--- src/rtl/vector_player_pkg.sv ---
// rtl/vector_player_pkg.sv - shared types, state codes, default widths and field offsets for vector_player
// Contents:
//   DEF_*       default parameter values for vector_player
//   EXP_LSB     bit offset of the expected-response field inside a ROM word
//   stim_lsb()  bit offset of the stimulus field (sits directly above exp)
//   vp_state_t  FSM state type with ST_* encodings
package vector_player_pkg;

  localparam int DEF_STIM_W     = 3;
  localparam int DEF_RESP_W     = 1;
  localparam int DEF_ADDR_W     = 5;
  localparam int DEF_MAX_VEC    = 32;
  localparam int DEF_SETTLE_CYC = 1;
  localparam int DEF_CNT_W      = 16;

  // ROM word layout is {stim, exp}: exp in the LSBs, stim right above it.
  localparam int EXP_LSB = 0;

  function automatic int stim_lsb(input int resp_w);
    return EXP_LSB + resp_w;
  endfunction

  typedef logic [2:0] vp_state_t;

  localparam vp_state_t ST_IDLE   = 3'd0;
  localparam vp_state_t ST_FETCH  = 3'd1;
  localparam vp_state_t ST_APPLY  = 3'd2;
  localparam vp_state_t ST_SETTLE = 3'd3;
  localparam vp_state_t ST_CHECK  = 3'd4;
  localparam vp_state_t ST_DONE   = 3'd5;

endpackage

--- src/rtl/vector_player_sat_counter.sv ---
// rtl/vector_player_sat_counter.sv - clearable up-counter that sticks at all-ones
// Ports:
//   clk    clock, rising edge
//   rst_n  asynchronous active-low reset, clears q
//   clr    synchronous clear (wins over inc)
//   inc    increment request; ignored once q is all-ones
//   q      current count
module sat_counter #(
  parameter int W = 16
) (
  input  logic         clk,
  input  logic         rst_n,
  input  logic         clr,
  input  logic         inc,
  output logic [W-1:0] q
);

  logic [W-1:0] cnt_q;
  logic [W-1:0] cnt_d;

  always_comb begin
    cnt_d = cnt_q;
    if (clr) begin
      cnt_d = '0;
    end else if (inc && (cnt_q != {W{1'b1}})) begin
      cnt_d = cnt_q + W'(1);
    end
  end

  always_ff @(posedge clk or negedge rst_n) begin
    if (!rst_n) begin
      cnt_q <= '0;
    end else begin
      cnt_q <= cnt_d;
    end
  end

  assign q = cnt_q;

endmodule

--- src/rtl/vector_player.sv ---
// rtl/vector_player.sv - ROM-driven stimulus/response sequencer for on-chip bring-up of datapath blocks
// Optional feature macro: VECTOR_PLAYER_FAIL_CAPTURE_EN (first-mismatch capture outputs)
// Ports:
//   clk_in     clock, rising edge
//   rst_in     asynchronous active-low reset
//   start      one-cycle pulse starting a pass (ignored while busy)
//   vec_addr   ROM read address
//   vec_data   ROM word {stim, exp}, one cycle after vec_addr
//   vec_valid  ROM entry present; 0 terminates the table
//   stim       registered stimulus to the device under test
//   dut_resp   response of the device under test
//   busy       pass in progress
//   done       pass finished, held until next start
//   pass       done with zero mismatches
//   vec_count  vectors checked this pass (saturating)
//   err_count  mismatches this pass (saturating)
//   fail_*     first-mismatch capture (macro builds only)
module vector_player
  import vector_player_pkg::*;
#(
  parameter int STIM_W     = DEF_STIM_W,
  parameter int RESP_W     = DEF_RESP_W,
  parameter int ADDR_W     = DEF_ADDR_W,
  parameter int MAX_VEC    = DEF_MAX_VEC,
  parameter int SETTLE_CYC = DEF_SETTLE_CYC,
  parameter int CNT_W      = DEF_CNT_W
) (
  input  logic                     clk_in,
  input  logic                     rst_in,
  input  logic                     start,
  output logic [ADDR_W-1:0]        vec_addr,
  input  logic [STIM_W+RESP_W-1:0] vec_data,
  input  logic                     vec_valid,
  output logic [STIM_W-1:0]        stim,
  input  logic [RESP_W-1:0]        dut_resp,
  output logic                     busy,
  output logic                     done,
  output logic                     pass,
  output logic [CNT_W-1:0]         vec_count,
`ifdef VECTOR_PLAYER_FAIL_CAPTURE_EN
  output logic [CNT_W-1:0]         err_count,
  output logic                     fail_valid,
  output logic [ADDR_W-1:0]        fail_idx,
  output logic [STIM_W-1:0]        fail_stim,
  output logic [RESP_W-1:0]        fail_resp,
  output logic [RESP_W-1:0]        fail_exp
`else
  output logic [CNT_W-1:0]         err_count
`endif
);

  localparam int STIM_LSB = stim_lsb(RESP_W);
  // Settle counter only needs to hold SETTLE_CYC-1; keep at least one bit.
  localparam int SET_W = (SETTLE_CYC > 1) ? $clog2(SETTLE_CYC) : 1;
  localparam logic [ADDR_W-1:0] LAST_IDX = ADDR_W'(MAX_VEC - 1);

  vp_state_t          state_q, state_d;
  logic [ADDR_W-1:0]  idx_q, idx_d;
  logic [STIM_W-1:0]  stim_q, stim_d;
  logic [RESP_W-1:0]  exp_q, exp_d;
  logic [SET_W-1:0]   settle_q, settle_d;
  logic               clr_cnt;
  logic               inc_vec;
  logic               inc_err;
  logic               mismatch;

  assign mismatch = (dut_resp != exp_q);

  always_comb begin
    state_d  = state_q;
    idx_d    = idx_q;
    stim_d   = stim_q;
    exp_d    = exp_q;
    settle_d = settle_q;
    clr_cnt  = 1'b0;
    inc_vec  = 1'b0;
    inc_err  = 1'b0;
    case (state_q)
      // DONE shares the IDLE start path so a new pass can follow directly.
      ST_IDLE, ST_DONE: begin
        if (start) begin
          clr_cnt = 1'b1;
          idx_d   = '0;
          state_d = ST_FETCH;
        end
      end
      ST_FETCH: begin
        state_d = ST_APPLY;
      end
      ST_APPLY: begin
        if (!vec_valid) begin
          state_d = ST_DONE;
        end else begin
          stim_d   = vec_data[STIM_LSB +: STIM_W];
          exp_d    = vec_data[EXP_LSB +: RESP_W];
          settle_d = SET_W'(SETTLE_CYC - 1);
          state_d  = ST_SETTLE;
        end
      end
      ST_SETTLE: begin
        if (settle_q == '0) begin
          state_d = ST_CHECK;
        end else begin
          settle_d = settle_q - SET_W'(1);
        end
      end
      ST_CHECK: begin
        inc_vec = 1'b1;
        inc_err = mismatch;
        // The last slot ends the pass without advancing idx, so it never wraps.
        if (idx_q == LAST_IDX) begin
          state_d = ST_DONE;
        end else begin
          idx_d   = idx_q + ADDR_W'(1);
          state_d = ST_FETCH;
        end
      end
      default: begin
        state_d = ST_IDLE;
      end
    endcase
  end

  always_ff @(posedge clk_in or negedge rst_in) begin
    if (!rst_in) begin
      state_q  <= ST_IDLE;
      idx_q    <= '0;
      stim_q   <= '0;
      exp_q    <= '0;
      settle_q <= '0;
    end else begin
      state_q  <= state_d;
      idx_q    <= idx_d;
      stim_q   <= stim_d;
      exp_q    <= exp_d;
      settle_q <= settle_d;
    end
  end

  sat_counter #(.W(CNT_W)) u_vec_cnt (
    .clk   (clk_in),
    .rst_n (rst_in),
    .clr   (clr_cnt),
    .inc   (inc_vec),
    .q     (vec_count)
  );

  sat_counter #(.W(CNT_W)) u_err_cnt (
    .clk   (clk_in),
    .rst_n (rst_in),
    .clr   (clr_cnt),
    .inc   (inc_err),
    .q     (err_count)
  );

  assign vec_addr = idx_q;
  assign stim     = stim_q;
  assign busy     = (state_q == ST_FETCH) || (state_q == ST_APPLY) ||
                    (state_q == ST_SETTLE) || (state_q == ST_CHECK);
  assign done     = (state_q == ST_DONE);
  assign pass     = done && (err_count == '0);

`ifdef VECTOR_PLAYER_FAIL_CAPTURE_EN
  logic              fail_valid_q;
  logic [ADDR_W-1:0] fail_idx_q;
  logic [STIM_W-1:0] fail_stim_q;
  logic [RESP_W-1:0] fail_resp_q;
  logic [RESP_W-1:0] fail_exp_q;

  // Only the first mismatch of a pass is kept; fail_valid_q blocks overwrites.
  always_ff @(posedge clk_in or negedge rst_in) begin
    if (!rst_in) begin
      fail_valid_q <= 1'b0;
      fail_idx_q   <= '0;
      fail_stim_q  <= '0;
      fail_resp_q  <= '0;
      fail_exp_q   <= '0;
    end else if (clr_cnt) begin
      fail_valid_q <= 1'b0;
      fail_idx_q   <= '0;
      fail_stim_q  <= '0;
      fail_resp_q  <= '0;
      fail_exp_q   <= '0;
    end else if ((state_q == ST_CHECK) && mismatch && !fail_valid_q) begin
      fail_valid_q <= 1'b1;
      fail_idx_q   <= idx_q;
      fail_stim_q  <= stim_q;
      fail_resp_q  <= dut_resp;
      fail_exp_q   <= exp_q;
    end
  end

  assign fail_valid = fail_valid_q;
  assign fail_idx   = fail_idx_q;
  assign fail_stim  = fail_stim_q;
  assign fail_resp  = fail_resp_q;
  assign fail_exp   = fail_exp_q;
`endif

endmodule

--- config.mk ---
export PLATFORM = ihp-sg13g2
export DESIGN_NAME = vector_player
export DESIGN_NICKNAME = d
export VERILOG_FILES = /design/src/rtl/vector_player_pkg.sv /design/src/rtl/vector_player_sat_counter.sv /design/src/rtl/vector_player.sv
export SDC_FILE = /design/constraint.sdc
export NUM_CORES = 1
export LEC_CHECK = 0
export BUFFER_PORTS_ARGS = -buffer_cell sg13g2_buf_4
export CAP_MARGIN = 20
export CORE_UTILIZATION = 55
export CTS_CLUSTER_SIZE = 7
export DETAILED_ROUTE_END_ITERATION = 6
export PLACE_DENSITY = 0.81
export SYNTH_ARGS = -nofsm -noshare
export SYNTH_HDL_FRONTEND = slang
export SYNTH_HIERARCHICAL = 1
export SYNTH_SLANG_ARGS = --single-unit
--- constraint.sdc ---
create_clock -name clk_in -period 1.9 [get_ports clk_in]
set_input_delay 0.38 -clock clk_in [delete_from_list [all_inputs] [get_ports clk_in]]
set_output_delay 0.38 -clock clk_in [all_outputs]
set_load 0.1 [all_outputs]
* Yosys cells after proc, flatten, opt, wreduce, memory -nomap -nowiden
Index checks and enable logic that the tools add are counted.
** Word-level totals
- Logic and storage cells :: 60
- Output and inout bits :: 43
- Register bits after elaboration :: 45
- Bits of input ports :: 9
** Operators by class
- Equality and inequality tests :: 13
- Mux-type cells :: 19
- $add $sub $neg :: 4
- Reductions and logical operators :: 17
** Operator list (number)
- $mux 16 :: 4
- $add 16x1->16 const B :: 2
- $ne 16x16->1 const B :: 2
- $logic_not 16->1 :: 1
- $pmux 3 s5 :: 1
- $mux 3 :: 4
- $mux 5 :: 2
- $pmux 5 s2 :: 1
- $ne 2x2->1 const B :: 4
- $reduce_bool 2->1 :: 4
- $eq 3x2->1 const B :: 2
- $eq 3x3->1 const B :: 2
- $mux 1 :: 6
- $reduce_and 2->1 :: 3
- $add 5x1->5 const B :: 1
- $eq 5x5->1 const B :: 1
- $eq 3x1->1 const B :: 1
- $logic_and 1x1->1 :: 3
- $logic_not 3->1 :: 1
- $logic_or 1x1->1 :: 3
- $reduce_and 3->1 :: 1
- $pmux 1 s2 :: 1
- $reduce_or 2->1 :: 1
- $ne 1x1->1 :: 1
- $sub 1x1->1 const B :: 1

* Logic depth before layout (Yosys ltp)
Gate-level depths: netlist of run 1.
- Depth after elaboration :: 5
- Mapped depth :: 7
- Depth with buffers taken out :: 6

* Cells and area by module
The synthesis of run 1 kept the hierarchy.
** By module, submodules not included
- sat_counter :: sequential area each 783.8 um^2, area an instance 1466.0 um^2, cells each 89, times used 2
- vector_player :: sequential area each 587.9 um^2, area an instance 1228.3 um^2, cells each 73, times used 1

* Worst setup path before layout of run 1
Ideal clock, no wire load.
- Path kind :: register to output
- Start point :: register state_q[2]
- End point :: output pass
- Required time :: 1.520 ns
- Stages on the path, launching flop included :: 5
- Path slack :: -0.104 ns
- Path buffers :: 1
- Data arrival time :: 1.624 ns
- Cells stage by stage :: dfrbpq_1 -> buf_8 -> nand2b_1 -> nor2_1 -> and4_1
** On the way
- Longest elaborated chain between the ends :: 2
** Ends and longest elaborated chain
- start, declared :: line vector_player.sv:57 : vp_state_t state_q, state_d;
- start signal, assigned :: line vector_player.sv:132 : state_q <= state_d;
- $eq 3x3->1 :: line vector_player.sv:160 : assign done = (state_q == ST_DONE);
- named net done :: line vector_player.sv:37 : output logic done,
- $logic_and 1x1->1 :: line vector_player.sv:161 : assign pass = done && (err_count == '0);
- end, declared :: line vector_player.sv:38 : output logic pass,
The timed path passes the listed nets, and every way through them passes these cells.

* Worst setup path after layout of run 1
- Start point :: register state_q[2]
- End point :: register u_vec_cnt.cnt_q[10], in the netlist u_vec_cnt/q[10]
** On the way
- Longest elaborated chain between the ends :: 4
- Elaborated cells between the ends (all ways) :: 9
** Ends and longest elaborated chain
- $eq 3x3->1 :: line vector_player.sv:78 : case (state_q)
- $mux 1 :: line vector_player.sv:78
- named net inc_vec :: line vector_player.sv:63 : logic inc_vec;
- $logic_and 1x1->1 :: line vector_player_sat_counter.sv:25 : end else if (inc && (cnt_q != {W{1'b1}})) begin
- $reduce_bool 2->1 (no source line)
- end signal, assigned :: line vector_player_sat_counter.sv:34 : cnt_q <= cnt_d;
- end, declared :: line vector_player_sat_counter.sv:18 : logic [W-1:0] cnt_q;
The timed path passes the listed nets, and every way through them passes these cells.
A chain may end at the register's enable or synchronous reset.

==> summary.txt, run 1 <==
Setup path
  – CP max FO: 8
  – Reg2reg setup slack: 0.32 ns
  – Critical path arrival: 1.69 ns
  – CP required: 2.01 ns
  – Worst Setup End Kind: register
  – Startpoint types: register
  – Worst setup path class: reg2reg

Final layout
  – Fill cells: 347
  – Share of cells above drive strength 1: 0.202
  – Area Overhead vs Synth: 22.7%
  – Most common cell after layout, fill and taps aside: buf_4
  – Most frequent cells in the layout: 60 x buf_4, 44 x dfrbpq_1, 37 x a21oi_1
  – Area of the multi-input gates: 0.00185 mm2
  – Sequential standard cell area: 0.00216 mm2
  – Post-route cell area: 0.00511 mm2
  – ANT cells: 0
  – Final net count: 333

Yosys
  – Syn_area_per_cell: 16.6 um2
  – Ys flop type: dfrbpq_1
  – Synth Net Count: 260
  – YS warnings: 5
  – Gate Count Post-Synth: 251
  – Dominant cells by area after synthesis: dfrbpq_1 52%, a21oi_1 8.1%, nor3_1 5.7%
  – Mapped Area: 0.00416 mm2
  – Library cells used by synthesis: 27
  – Post-synthesis register bit count: 44
  – Synth top area share: 0.518
  – Seq/Total Area, Yosys: 0.518
  – Leading area contributor after synthesis: dfrbpq_1

Global route
  – Overall fraction of global-route tracks in use: 0.0749
  – Vias in the first global route: 2042
  – Largest net degree at the start of global routing: 9
  – First-pass GRT wire length: 12.4 mm
  – Total grt overflow: 0
  – Initial antenna violation count: 0

Die
  – Die Y: 122 um
  – Placeable Area: 0.00719 mm2
  – Tap Cells: 0
  – Die Area: 0.0149 mm2
  – Die span in x: 122 um
  – Starting density of the core: 0.579
  – # IOs: 52
  – Row count: 22

Placed design
  – DP HPWL: 6.00 mm
  – GPL Wtd Cong: 0.477
  – Cell Area, Placed: 0.00495 mm2
  – Port bufs: 51

STA
  – Final hold violation count: 0
  – F_max: 0.632 GHz
  – Slew Limit Fails: 0
  – Setup TNS: 0 ns
  – Max-fanout violation count: 0
  – Setup-failing EPs final: 0
  – Slew margin rel.: 0.862
  – Tcrit/Tclk final: 0.833
  – Worst-Margin Slew: 0.347 ns
  – Setup Skew: 0.00621 ns
  – Fin crit period: 1.58 ns
  – RSZ-0062 raised after global routing: false

Clock tree
  – CTS max path bufs: 2
  – Cts bufs inserted: 9
  – Post-CTS setup buffers: 0
  – Cts repair resizes: 0
  – CTS tree: done
  – Root Buffer: buf_4
  – Htree depth: 3
  – Sink Count: 44
  – Clock insertion delay at the later pin of the skew report: 0.23 ns
  – Hold-fix buffers, CTS: 0
  – Worst-path clk slew: 0.05 ns

Routing
  – DR DRC count: 0
  – ANT nets after route: 0
  – Vias/cell: 6.43
  – Final WL: 7.77 mm
  – Detail Route Metal4 WL: 289 um
  – 1st-pass router iterations: 4
  – Iteration-0 DRC Markers: 188
  – Metal3 wire length: 3.40 mm
  – WL Metal2: 4.09 mm
  – Via Count: 2097
  – DR WL/cell: 23.8 um

Min path
  – Worst hold path class: reg2reg

Power
  – Clock Power Share: 0.140
  – Combinational cell fraction of total power: 0.313
  – Reg power frac: 0.547
  – Power Density: 543 mW/mm2
  – Sw power: 0.000919 W
  – Switching share of power: 0.331
  – Lkg Pwr: 158 nW
  – Internal power: 0.00186 W
  – Max IR drop VDD: 0.00346 V

Outcome
  – Status: finished, final reports clean

Run
  – # Max-Cap Violations: 0
## power by group through the flow
stage          logic, W  registers (W)  clock network (W)
2_1_floorplan  0.000437        0.00175                  0
3_3_place_gp   0.000858        0.00153                  0
3_5_place_dp   0.000874        0.00153                  0
4_1_cts        0.000877        0.00152           0.000397
5_1_grt        0.000929        0.00153           0.000435
6_report       0.000868        0.00152           0.000389
## logic make-up after synthesis
logic type / share of synthesized area
simple gates: 0.284
xor+xnor: 0.0105
compound gates: 0.123
buf+inv: 0.0384
flops: 0.518
mux: 0.0262
## Yosys cell counts (5+ instances only)
cell / number
dfrbpq_1: 44
a21oi_1: 37
nor3_1: 26
inv_1: 18
o21ai_1: 15
nor2_1: 14
nand3_1: 13
nand2_1: 11
nor2b_1: 11
and4_1: 9
nand2b_1: 7
nand4_1: 7
and3_1: 6
mux2_1: 6
or2_1: 5
## through the flow
stage,hold WS (ns),util,worst slack [ns],power (W),instances
floorplan,0.307,-,0.240,0.00219,251
global placement,0.296,0.689,0.328,0.00239,313
detailed placement,0.296,0.689,0.304,0.00241,313
CTS,0.307,0.711,0.330,0.00279,326
global route,0.314,0.711,0.209,0.00289,326
finish,0.308,0.711,0.317,0.00277,326
## layout make-up
| type | count | area share |
|---|---|---|
| repair buffers | 66 | 0.167 |
| clock inverters | 4 | 0.00426 |
| flip-flops and latches | 44 | 0.422 |
| multi-input cells | 185 | 0.362 |
| inverters | 18 | 0.0192 |
| clock buffers | 9 | 0.0256 |
## flip-flops by register name (all words and copies together) (netlist names)
name and cells:
exp_q 1, state_q 3, stim 3, u_err_cnt/q 16, u_vec_cnt/q 16, vec_addr 5
## worst paths after layout
kind	end	startpoint	depth (start not counted)
max in group asynchronous	u_vec_cnt/q[10]	rst_in	3
hold / removal	u_vec_cnt/q[11]	u_vec_cnt/q[11]	2
min in group asynchronous	u_err_cnt/q[9]	rst_in	1
hold reg to reg	u_vec_cnt/q[11]	u_vec_cnt/q[11]	2
setup / recovery	u_vec_cnt/q[10]	state_q[2]	7
setup reg to reg	u_vec_cnt/q[10]	state_q[2]	7
## layer usage
layer,GRT usage,part of all wire
Metal2,0.195,0.53
Metal3,0.114,0.44
Metal5,0,0
Metal4,0.000322,0.037
## critical path, cell delays in order (launching register included)
cell and delay, ns:
dfrbpq_1 0.27, nand2b_1 0.19, nor2_2 0.16, nand3_1 0.16, buf_1 0.14, nor3_1 0.27, and4_1 0.23, nor3_1 0.04
Power figures use the tool's default switching activity.
==> run 2, diff against run 1 <==
==> constraint.sdc (replaced) <==
create_clock -name clk_in -period 1.5 [get_ports clk_in]
set_input_delay 0.3 -clock clk_in [delete_from_list [all_inputs] [get_ports clk_in]]
set_output_delay 0.3 -clock clk_in [all_outputs]
set_load 0.1 [all_outputs]
==> summary.txt, run 2 (synthesized netlist as in run 1, its figures left out) <==
STA
  – Fin crit period: 1.42 ns
  – Setup Skew: 0.00362 ns (-0.00259 ns)
  – Final hold violation count: 0 (unchanged)
  – Worst-Margin Slew: 0.382 ns (+0.0359 ns)
  – Slew margin rel.: 0.847 (-0.0143)
  – Tcrit/Tclk final: 0.949
  – F_max: 0.702 GHz
  – Max-fanout violation count: 0 (unchanged)
  – Slew Limit Fails: 0 (unchanged)
  – RSZ-0062 raised after global routing: false
  – Setup-failing EPs final: 0 (unchanged)

Clock tree
  – Clock insertion delay at the later pin of the skew report: 0.23 ns (about the same)
  – CTS max path bufs: 2 (unchanged)
  – Htree depth: 3 (unchanged)
  – CTS tree: done
  – Worst-path clk slew: 0.04 ns (about the same)
  – Cts bufs inserted: 9 (unchanged)
  – Root Buffer: buf_4
  – Sink Count: 44 (unchanged)
  – Post-CTS setup buffers: 0 (unchanged)

Final layout
  – Most common cell after layout, fill and taps aside: buf_4
  – Area Overhead vs Synth: 25.3%
  – ANT cells: 0 (unchanged)
  – Fill cells: 342 (-1.4%)
  – Most frequent cells in the layout: 61 x buf_4, 37 x a21oi_1, 36 x dfrbpq_1
  – Fin cells: 334 (+2.5%)
  – Share of cells above drive strength 1: 0.243 (+0.0401)
  – Final net count: 341 (+2.4%)
  – Fin util: 0.726 (+0.0152)

Die
  – Row count: 22 (unchanged)
  – # IOs: 52 (unchanged)
  – Die span in x: 122 um (unchanged)
  – Placeable Area: 0.00719 mm2 (unchanged)
  – Die Y: 122 um (unchanged)
  – Die Area: 0.0149 mm2 (unchanged)
  – Tap Cells: 0 (unchanged)
  – Starting density of the core: 0.579 (unchanged)

Power
  – Pwr Total: 0.00355 W (+28%)
  – Clock Power Share: 0.135 (-0.005)
  – Max IR drop VDD: 0.00541 V (+56%)
  – Reg power frac: 0.536 (-0.011)
  – Switching share of power: 0.332 (about the same)
  – Sw power: 0.00118 W (+28%)
  – Power Density: 681 mW/mm2 (+25%)
  – Combinational cell fraction of total power: 0.328 (+0.015)
  – Lkg Pwr: 154 nW (-2.3%)
  – Internal power: 0.00237 W (+28%)

Placed design
  – DP HPWL: 6.27 mm (+4.6%)
  – Port bufs: 51 (unchanged)
  – GPL Wtd Cong: 0.479 (+0.44%)
  – Dpl cells: 321 (+2.6%)

Global route
  – Vias in the first global route: 2111 (+3.4%)
  – Total grt overflow: 0 (unchanged)
  – Largest net degree at the start of global routing: 9 (unchanged)
  – First-pass GRT wire length: 13.1 mm (+5.5%)
  – Initial antenna violation count: 0 (unchanged)
  – Overall fraction of global-route tracks in use: 0.0774 (+0.00245)

Setup path
  – CP max stage delay: 0.23 ns (-0.04 ns)
  – CP required: 1.20 ns (-0.81 ns)
  – Critical path cell sequence: nor4_2 > and2_1 > and4_2 > buf_4
  – Worst Setup End Kind: output pin
  – Reg2reg setup slack: 0.10 ns (-0.22 ns)
  – CP max FO: 6 (-2)
  – Worst setup path class: reg2out
  – Startpoint types: register
  – Critical path's slowest cell: dfrbpq_1
  – WP buf/inv: 1 (unchanged)
  – Cell family with most CP delay: simple AND/OR/NAND/NOR gates
  – Critical path arrival: 1.12 ns (-0.57 ns)

Routing
  – DR DRC count: 0 (unchanged)
  – Iteration-0 DRC Markers: 162 (-14%)
  – Final WL: 7.95 mm (+2.3%)
  – DR WL/cell: 23.8 um (-0.15%)
  – ANT nets after route: 0 (unchanged)
  – Via Count: 2093 (-0.19%)
  – 1st-pass router iterations: 4 (unchanged)
  – Vias/cell: 6.27 (-2.6%)

Run
  – # Max-Cap Violations: 0 (unchanged)

Outcome
  – Status: finished, final reports clean

Min path
  – Worst hold path class: in2reg
-- run 2: cell count changes in the layout (fill, tap and decap cells not counted) --
cell,change
nor3_2,+1
nor4_2,+1
nand2b_1,-1
buf_2,+2
buf_4,+1
and4_1,-1
and4_2,+1
dfrbpq_1,-8
nor3_1,-1
buf_1,+5
dfrbpq_2,+8
nand2b_2,+1
nor4_1,-1
-- run 2: worst paths after layout --
path	from	end	cells after the start
setup / recovery	u_err_cnt/q[14]	pass	4
hold / removal	vec_valid	state_q[1]	3
setup reg to reg	state_q[1]	u_err_cnt/q[10]	7
hold reg to reg	u_vec_cnt/q[11]	u_vec_cnt/q[11]	2
max in group asynchronous	rst_in	u_vec_cnt/q[4]	3
min in group asynchronous	rst_in	u_err_cnt/q[8]	1
-- run 2: layer usage --
| metal | vias to the layer above | wire length (um) | track usage |
|---|---|---|---|
| Metal5 | - | 0 | 0 |
| Metal1 | 1103 | - | - |
| Metal3 | 49 | 3290 | 0.109 |
| Metal2 | 941 | 4430 | 0.212 |
| Metal4 | 0 | 233 | 0.000965 |
-- run 2: what timing repair did --
action / in CTS / in global routing
gates resized for setup: 0 / 3
endpoints found under the setup margin: 0 / 8
hold buffers: 0 / 0
-- run 2: stage by stage --
stage	setup slack, ns	instance area [um2]	hold WS, ns	setup TNS (ns)
2_1_floorplan	-0.0257	4190	0.307	-0.0502
3_3_place_gp	0.0399	5040	0.294	0
3_5_place_dp	0.0288	5040	0.298	0
4_1_cts	0.0125	5200	0.251	0
5_1_grt	0.00582	5210	0.237	0
6_report	0.0762	5210	0.257	0
-- run 2: power by group through the flow --
| stage | sequential [W] | combinational (W) | clock [W] |
|---|---|---|---|
| 2_1_floorplan | 0.00222 | 0.000560 | 0 |
| 3_3_place_gp | 0.00192 | 0.00114 | 0 |
| 3_5_place_dp | 0.00192 | 0.00116 | 0 |
| 4_1_cts | 0.00190 | 0.00117 | 0.000487 |
| 5_1_grt | 0.00192 | 0.00124 | 0.000529 |
| 6_report | 0.00190 | 0.00117 | 0.000481 |
-- run 2: final cells by class --
class,count,area (um2),area share
sequential,44,2170,0.416
multi-input combinational,185,1870,0.359
timing repair buffer,74,920,0.176
clock buffer,9,131,0.0251
inverter,18,98.0,0.0188
clock inverter,4,21.8,0.00418
-- run 2: tightest hold or removal path: cells and delay by family --
| kind | cells | cell delay, ns |
|---|---|---|
| buffers and inverters | 1 | 0.06 |
| and+or+nand+nor | 1 | 0.04 |
| AOI/OAI and AO/OA | 1 | 0.05 |
==> run 3, diff against run 2 <==
--- a/config.mk
+++ b/config.mk
@@ -5,12 +5,14 @@
 export SDC_FILE = /design/constraint.sdc
 export NUM_CORES = 1
 export LEC_CHECK = 0
+export ABC_AREA = 1
 export BUFFER_PORTS_ARGS = -buffer_cell sg13g2_buf_4
 export CAP_MARGIN = 20
+export CORE_ASPECT_RATIO = 2
 export CORE_UTILIZATION = 55
 export CTS_CLUSTER_SIZE = 7
 export DETAILED_ROUTE_END_ITERATION = 6
-export PLACE_DENSITY = 0.81
+export PLACE_DENSITY_LB_ADDON = 0.3
 export SYNTH_ARGS = -nofsm -noshare
 export SYNTH_HDL_FRONTEND = slang
 export SYNTH_HIERARCHICAL = 1
==> summary.txt, run 3 <==
Outcome
  – Status: finished, violations left
  – Failing checks: setup timing

Routing
  – Metal3 wire length: 3.33 mm (+1.2%)
  – 1st-pass router iterations: 4 (unchanged)
  – Vias/cell: 5.70 (-9.0%)
  – Detail Route Metal4 WL: 915 um (+290%)
  – Final WL: 10.3 mm (+30%)
  – DR WL/cell: 22.1 um (-7.4%)
  – WL Metal2: 6.04 mm (+36%)
  – ANT nets after route: 0 (unchanged)
  – DR DRC count: 0 (unchanged)
  – Via Count: 2668 (+27%)
  – Iteration-0 DRC Markers: 220 (+36%)

Global route
  – Largest net degree at the start of global routing: 9 (unchanged)
  – Initial antenna violation count: 0 (unchanged)
  – Vias in the first global route: 2487 (+18%)
  – Total grt overflow: 0 (unchanged)
  – First-pass GRT wire length: 16.2 mm (+24%)
  – Overall fraction of global-route tracks in use: 0.0915 (+0.0141)

STA
  – Slew margin rel.: 0.887 (+0.0393)
  – Fin crit period: 1.67 ns (+0.250 ns)
  – Final hold violation count: 0 (unchanged)
  – Setup-failing EPs final: 30 (+30)
  – Tcrit/Tclk final: 1.12 (+0.167)
  – F_max: 0.597 GHz (-15%)
  – Max-fanout violation count: 0 (unchanged)
  – RSZ-0062 raised after global routing: true
  – Worst hold margin: 0.265 ns (+0.00820 ns)
  – Slew Limit Fails: 0 (unchanged)
  – Setup TNS: -3.78 ns (-3.78 ns)
  – Final WS setup: -0.174 ns (-0.250 ns)
  – Setup Skew: 0.00421 ns (+0.000585 ns)
  – Worst-Margin Slew: 0.284 ns (-0.0986 ns)

Power
  – Lkg Pwr: 152 nW (-1.3%)
  – Max IR drop VDD: 0.0103 V (+91%)
  – Power Density: 1020 mW/mm2 (+49%)
  – Pwr Total: 0.00639 W (+80%)

Die
  – Tap Cells: 0 (unchanged)
  – # IOs: 52 (unchanged)
  – Die Y: 165 um (+35%)
  – Row count: 33 (+50%)
  – Die Area: 0.0164 mm2 (+10%)
  – Die span in x: 99.8 um (-18%)
  – Starting density of the core: 0.576 (-0.00351)
  – Placeable Area: 0.00802 mm2 (+12%)

Final layout
  – Most frequent cells in the layout: 64 x buf_4, 61 x buf_1, 47 x nand2_1
  – Final net count: 472 (+38%)
  – Fin cells: 468 (+40%)
  – ANT cells: 0 (unchanged)
  – Share of cells above drive strength 1: 0.340 (+0.0972)
  – Most common cell after layout, fill and taps aside: buf_4
  – Area Overhead vs Synth: 36.2%

Clock tree
  – Root Buffer: buf_4
  – Hold-fix buffers, CTS: 0 (unchanged)
  – CTS max path bufs: 2 (unchanged)
  – CTS tree: done
  – Cts bufs inserted: 9 (unchanged)
  – Htree depth: 3 (unchanged)
  – Sink Count: 44 (unchanged)
  – Clock insertion delay at the later pin of the skew report: 0.23 ns (about the same)
  – Worst-path clk slew: 0.05 ns (about the same)

Yosys
  – YS warnings: 5 (unchanged)
  – Post-synthesis register bit count: 44 (unchanged)
  – Gate Count Post-Synth: 339 (+35%)
  – Commonest cells post-synth: 80 x nand2_1, 44 x dfrbpq_1, 44 x nor2_1, 38 x inv_1, 37 x nand3_1
  – Mapped Area: 0.00462 mm2 (+11%)
  – Library cells used by synthesis: 26 (-3.7%)
  – Leading area contributor after synthesis: dfrbpq_1
  – Dominant cells by area after synthesis: dfrbpq_1 47%, nand2_1 13%, nand3_1 7.3%
  – Syn_area_per_cell: 13.6 um2 (-18%)
  – Count leader, synth: nand2_1
  – Ys flop type: dfrbpq_1
  – Synth Net Count: 348 (+34%)
  – Synth top area share: 0.467 (-0.0513)
  – Seq/Total Area, Yosys: 0.467 (-0.0513)

Placed design
  – Dpl ws: -0.172 ns (-0.201 ns)
  – DP HPWL: 7.86 mm (+25%)
  – GPL Wtd Cong: 0.488 (+1.8%)
  – Dpl cells: 429 (+34%)
  – Port bufs: 51 (unchanged)

Setup path
  – Critical path's slowest cell: dfrbpq_2
  – CP max stage delay: 0.20 ns (-0.03 ns)
  – CP max FO: 6 (unchanged)
  – Worst setup path class: reg2reg
  – Most used cell, CP: nand2_2
  – CP required: 1.61 ns (+0.41 ns)
  – Worst Setup End Kind: register
  – Critical path cell sequence: nand2_2 > nor3_2 > nand4_1 > buf_1 > nor3_2 > nand4_1 > buf_2 > nor3_2 > nand3_1 > nand2_2 > nand2_2 > buf_8 > nand2_2 > nand2_2
  – Critical path arrival: 1.79 ns (+0.67 ns)
  – Startpoint types: register

Run
  – # Max-Cap Violations: 0 (unchanged)

Min path
  – Worst hold path class: in2reg
-- run 3: cell count changes after synthesis, moves of 6 or more --
cell	previous run	this run
a21oi_1	37	5
inv_1	18	38
o21ai_1	15	4
and3_1	6	0
nor2_1	14	44
nor2b_1	11	1
and4_1	9	0
nand2_1	11	80
nand3_1	13	37
nand2_2	0	10
nor3_2	1	7
-- run 3: cells by family after synthesis --
kind of cell / count (synthesis) / synth area share
AOI/OAI and AO/OA: 9 / 0.0177
and+or+nand+nor: 228 / 0.421
xor gates and xnor gates: 1 / 0.00314
buffers and inverters: 53 / 0.0754
muxes: 4 / 0.0157
DFF: 44 / 0.467
-- run 3: cell type report --
type                    instances  area (um2)
clock buffers                  12         152
clock inverters                 4        21.8
fillers                       360        1730
repair buffers                124        1390
flip-flops and latches         44        2180
multi-input cells             242        2300
inverters                      42         247
-- run 3: power by group --
part	internal [W]	switching, W	total (W)
combinational	0.00106	0.00233	0.00339
clock	0.000251	0.000274	0.000525
sequential	0.00220	0.000276	0.00248
-- run 3: metal layers --
layer / track usage / share of wire / vias to the layer above
Metal5: 0 / 0.0030 / -
Metal4: 0.0108 / 0.089 / 4
Metal3: 0.101 / 0.32 / 126
Metal2: 0.274 / 0.59 / 1150
Metal1: - / - / 1388
-- run 3: worst max-delay path, delay by kind of cell, from the launching register on --
kind          cells  cell delay (ns)
buf+inv           3             0.34
simple gates     11             1.03
flops             1             0.20
-- run 3: per-stage QoR --
step / util / area, um2
floorplan: - / 4650
global placement: 0.710 / 5700
detailed placement: 0.710 / 5700
CTS: 0.764 / 6130
global route: 0.784 / 6290
finish: 0.784 / 6290
-- run 3: what timing repair did --
| action | in CTS | in global routing |
|---|---|---|
| endpoints found under the setup margin | 31 | 32 |
| pin swaps | 8 | 13 |
| gates resized for setup | 31 | 29 |
| setup buffers | 21 | 5 |
| endpoints found under the hold margin | 0 | 0 |
-- run 3: path summary, 6_finish.rpt --
path | start | to | slack (ns) | cells after the start
min in group asynchronous | rst_in | u_err_cnt/q[2] | 0.30 | 1
max in group asynchronous | rst_in | u_vec_cnt/q[13] | 0.77 | 3
setup / recovery | u_vec_cnt/q[0] | u_vec_cnt/q[3] | -0.17 | 14
hold / removal | vec_data[2] | stim[1] | 0.27 | 2
hold reg to reg | vec_addr[3] | vec_addr[3] | 0.31 | 2
setup reg to reg | u_vec_cnt/q[0] | u_vec_cnt/q[3] | -0.17 | 14
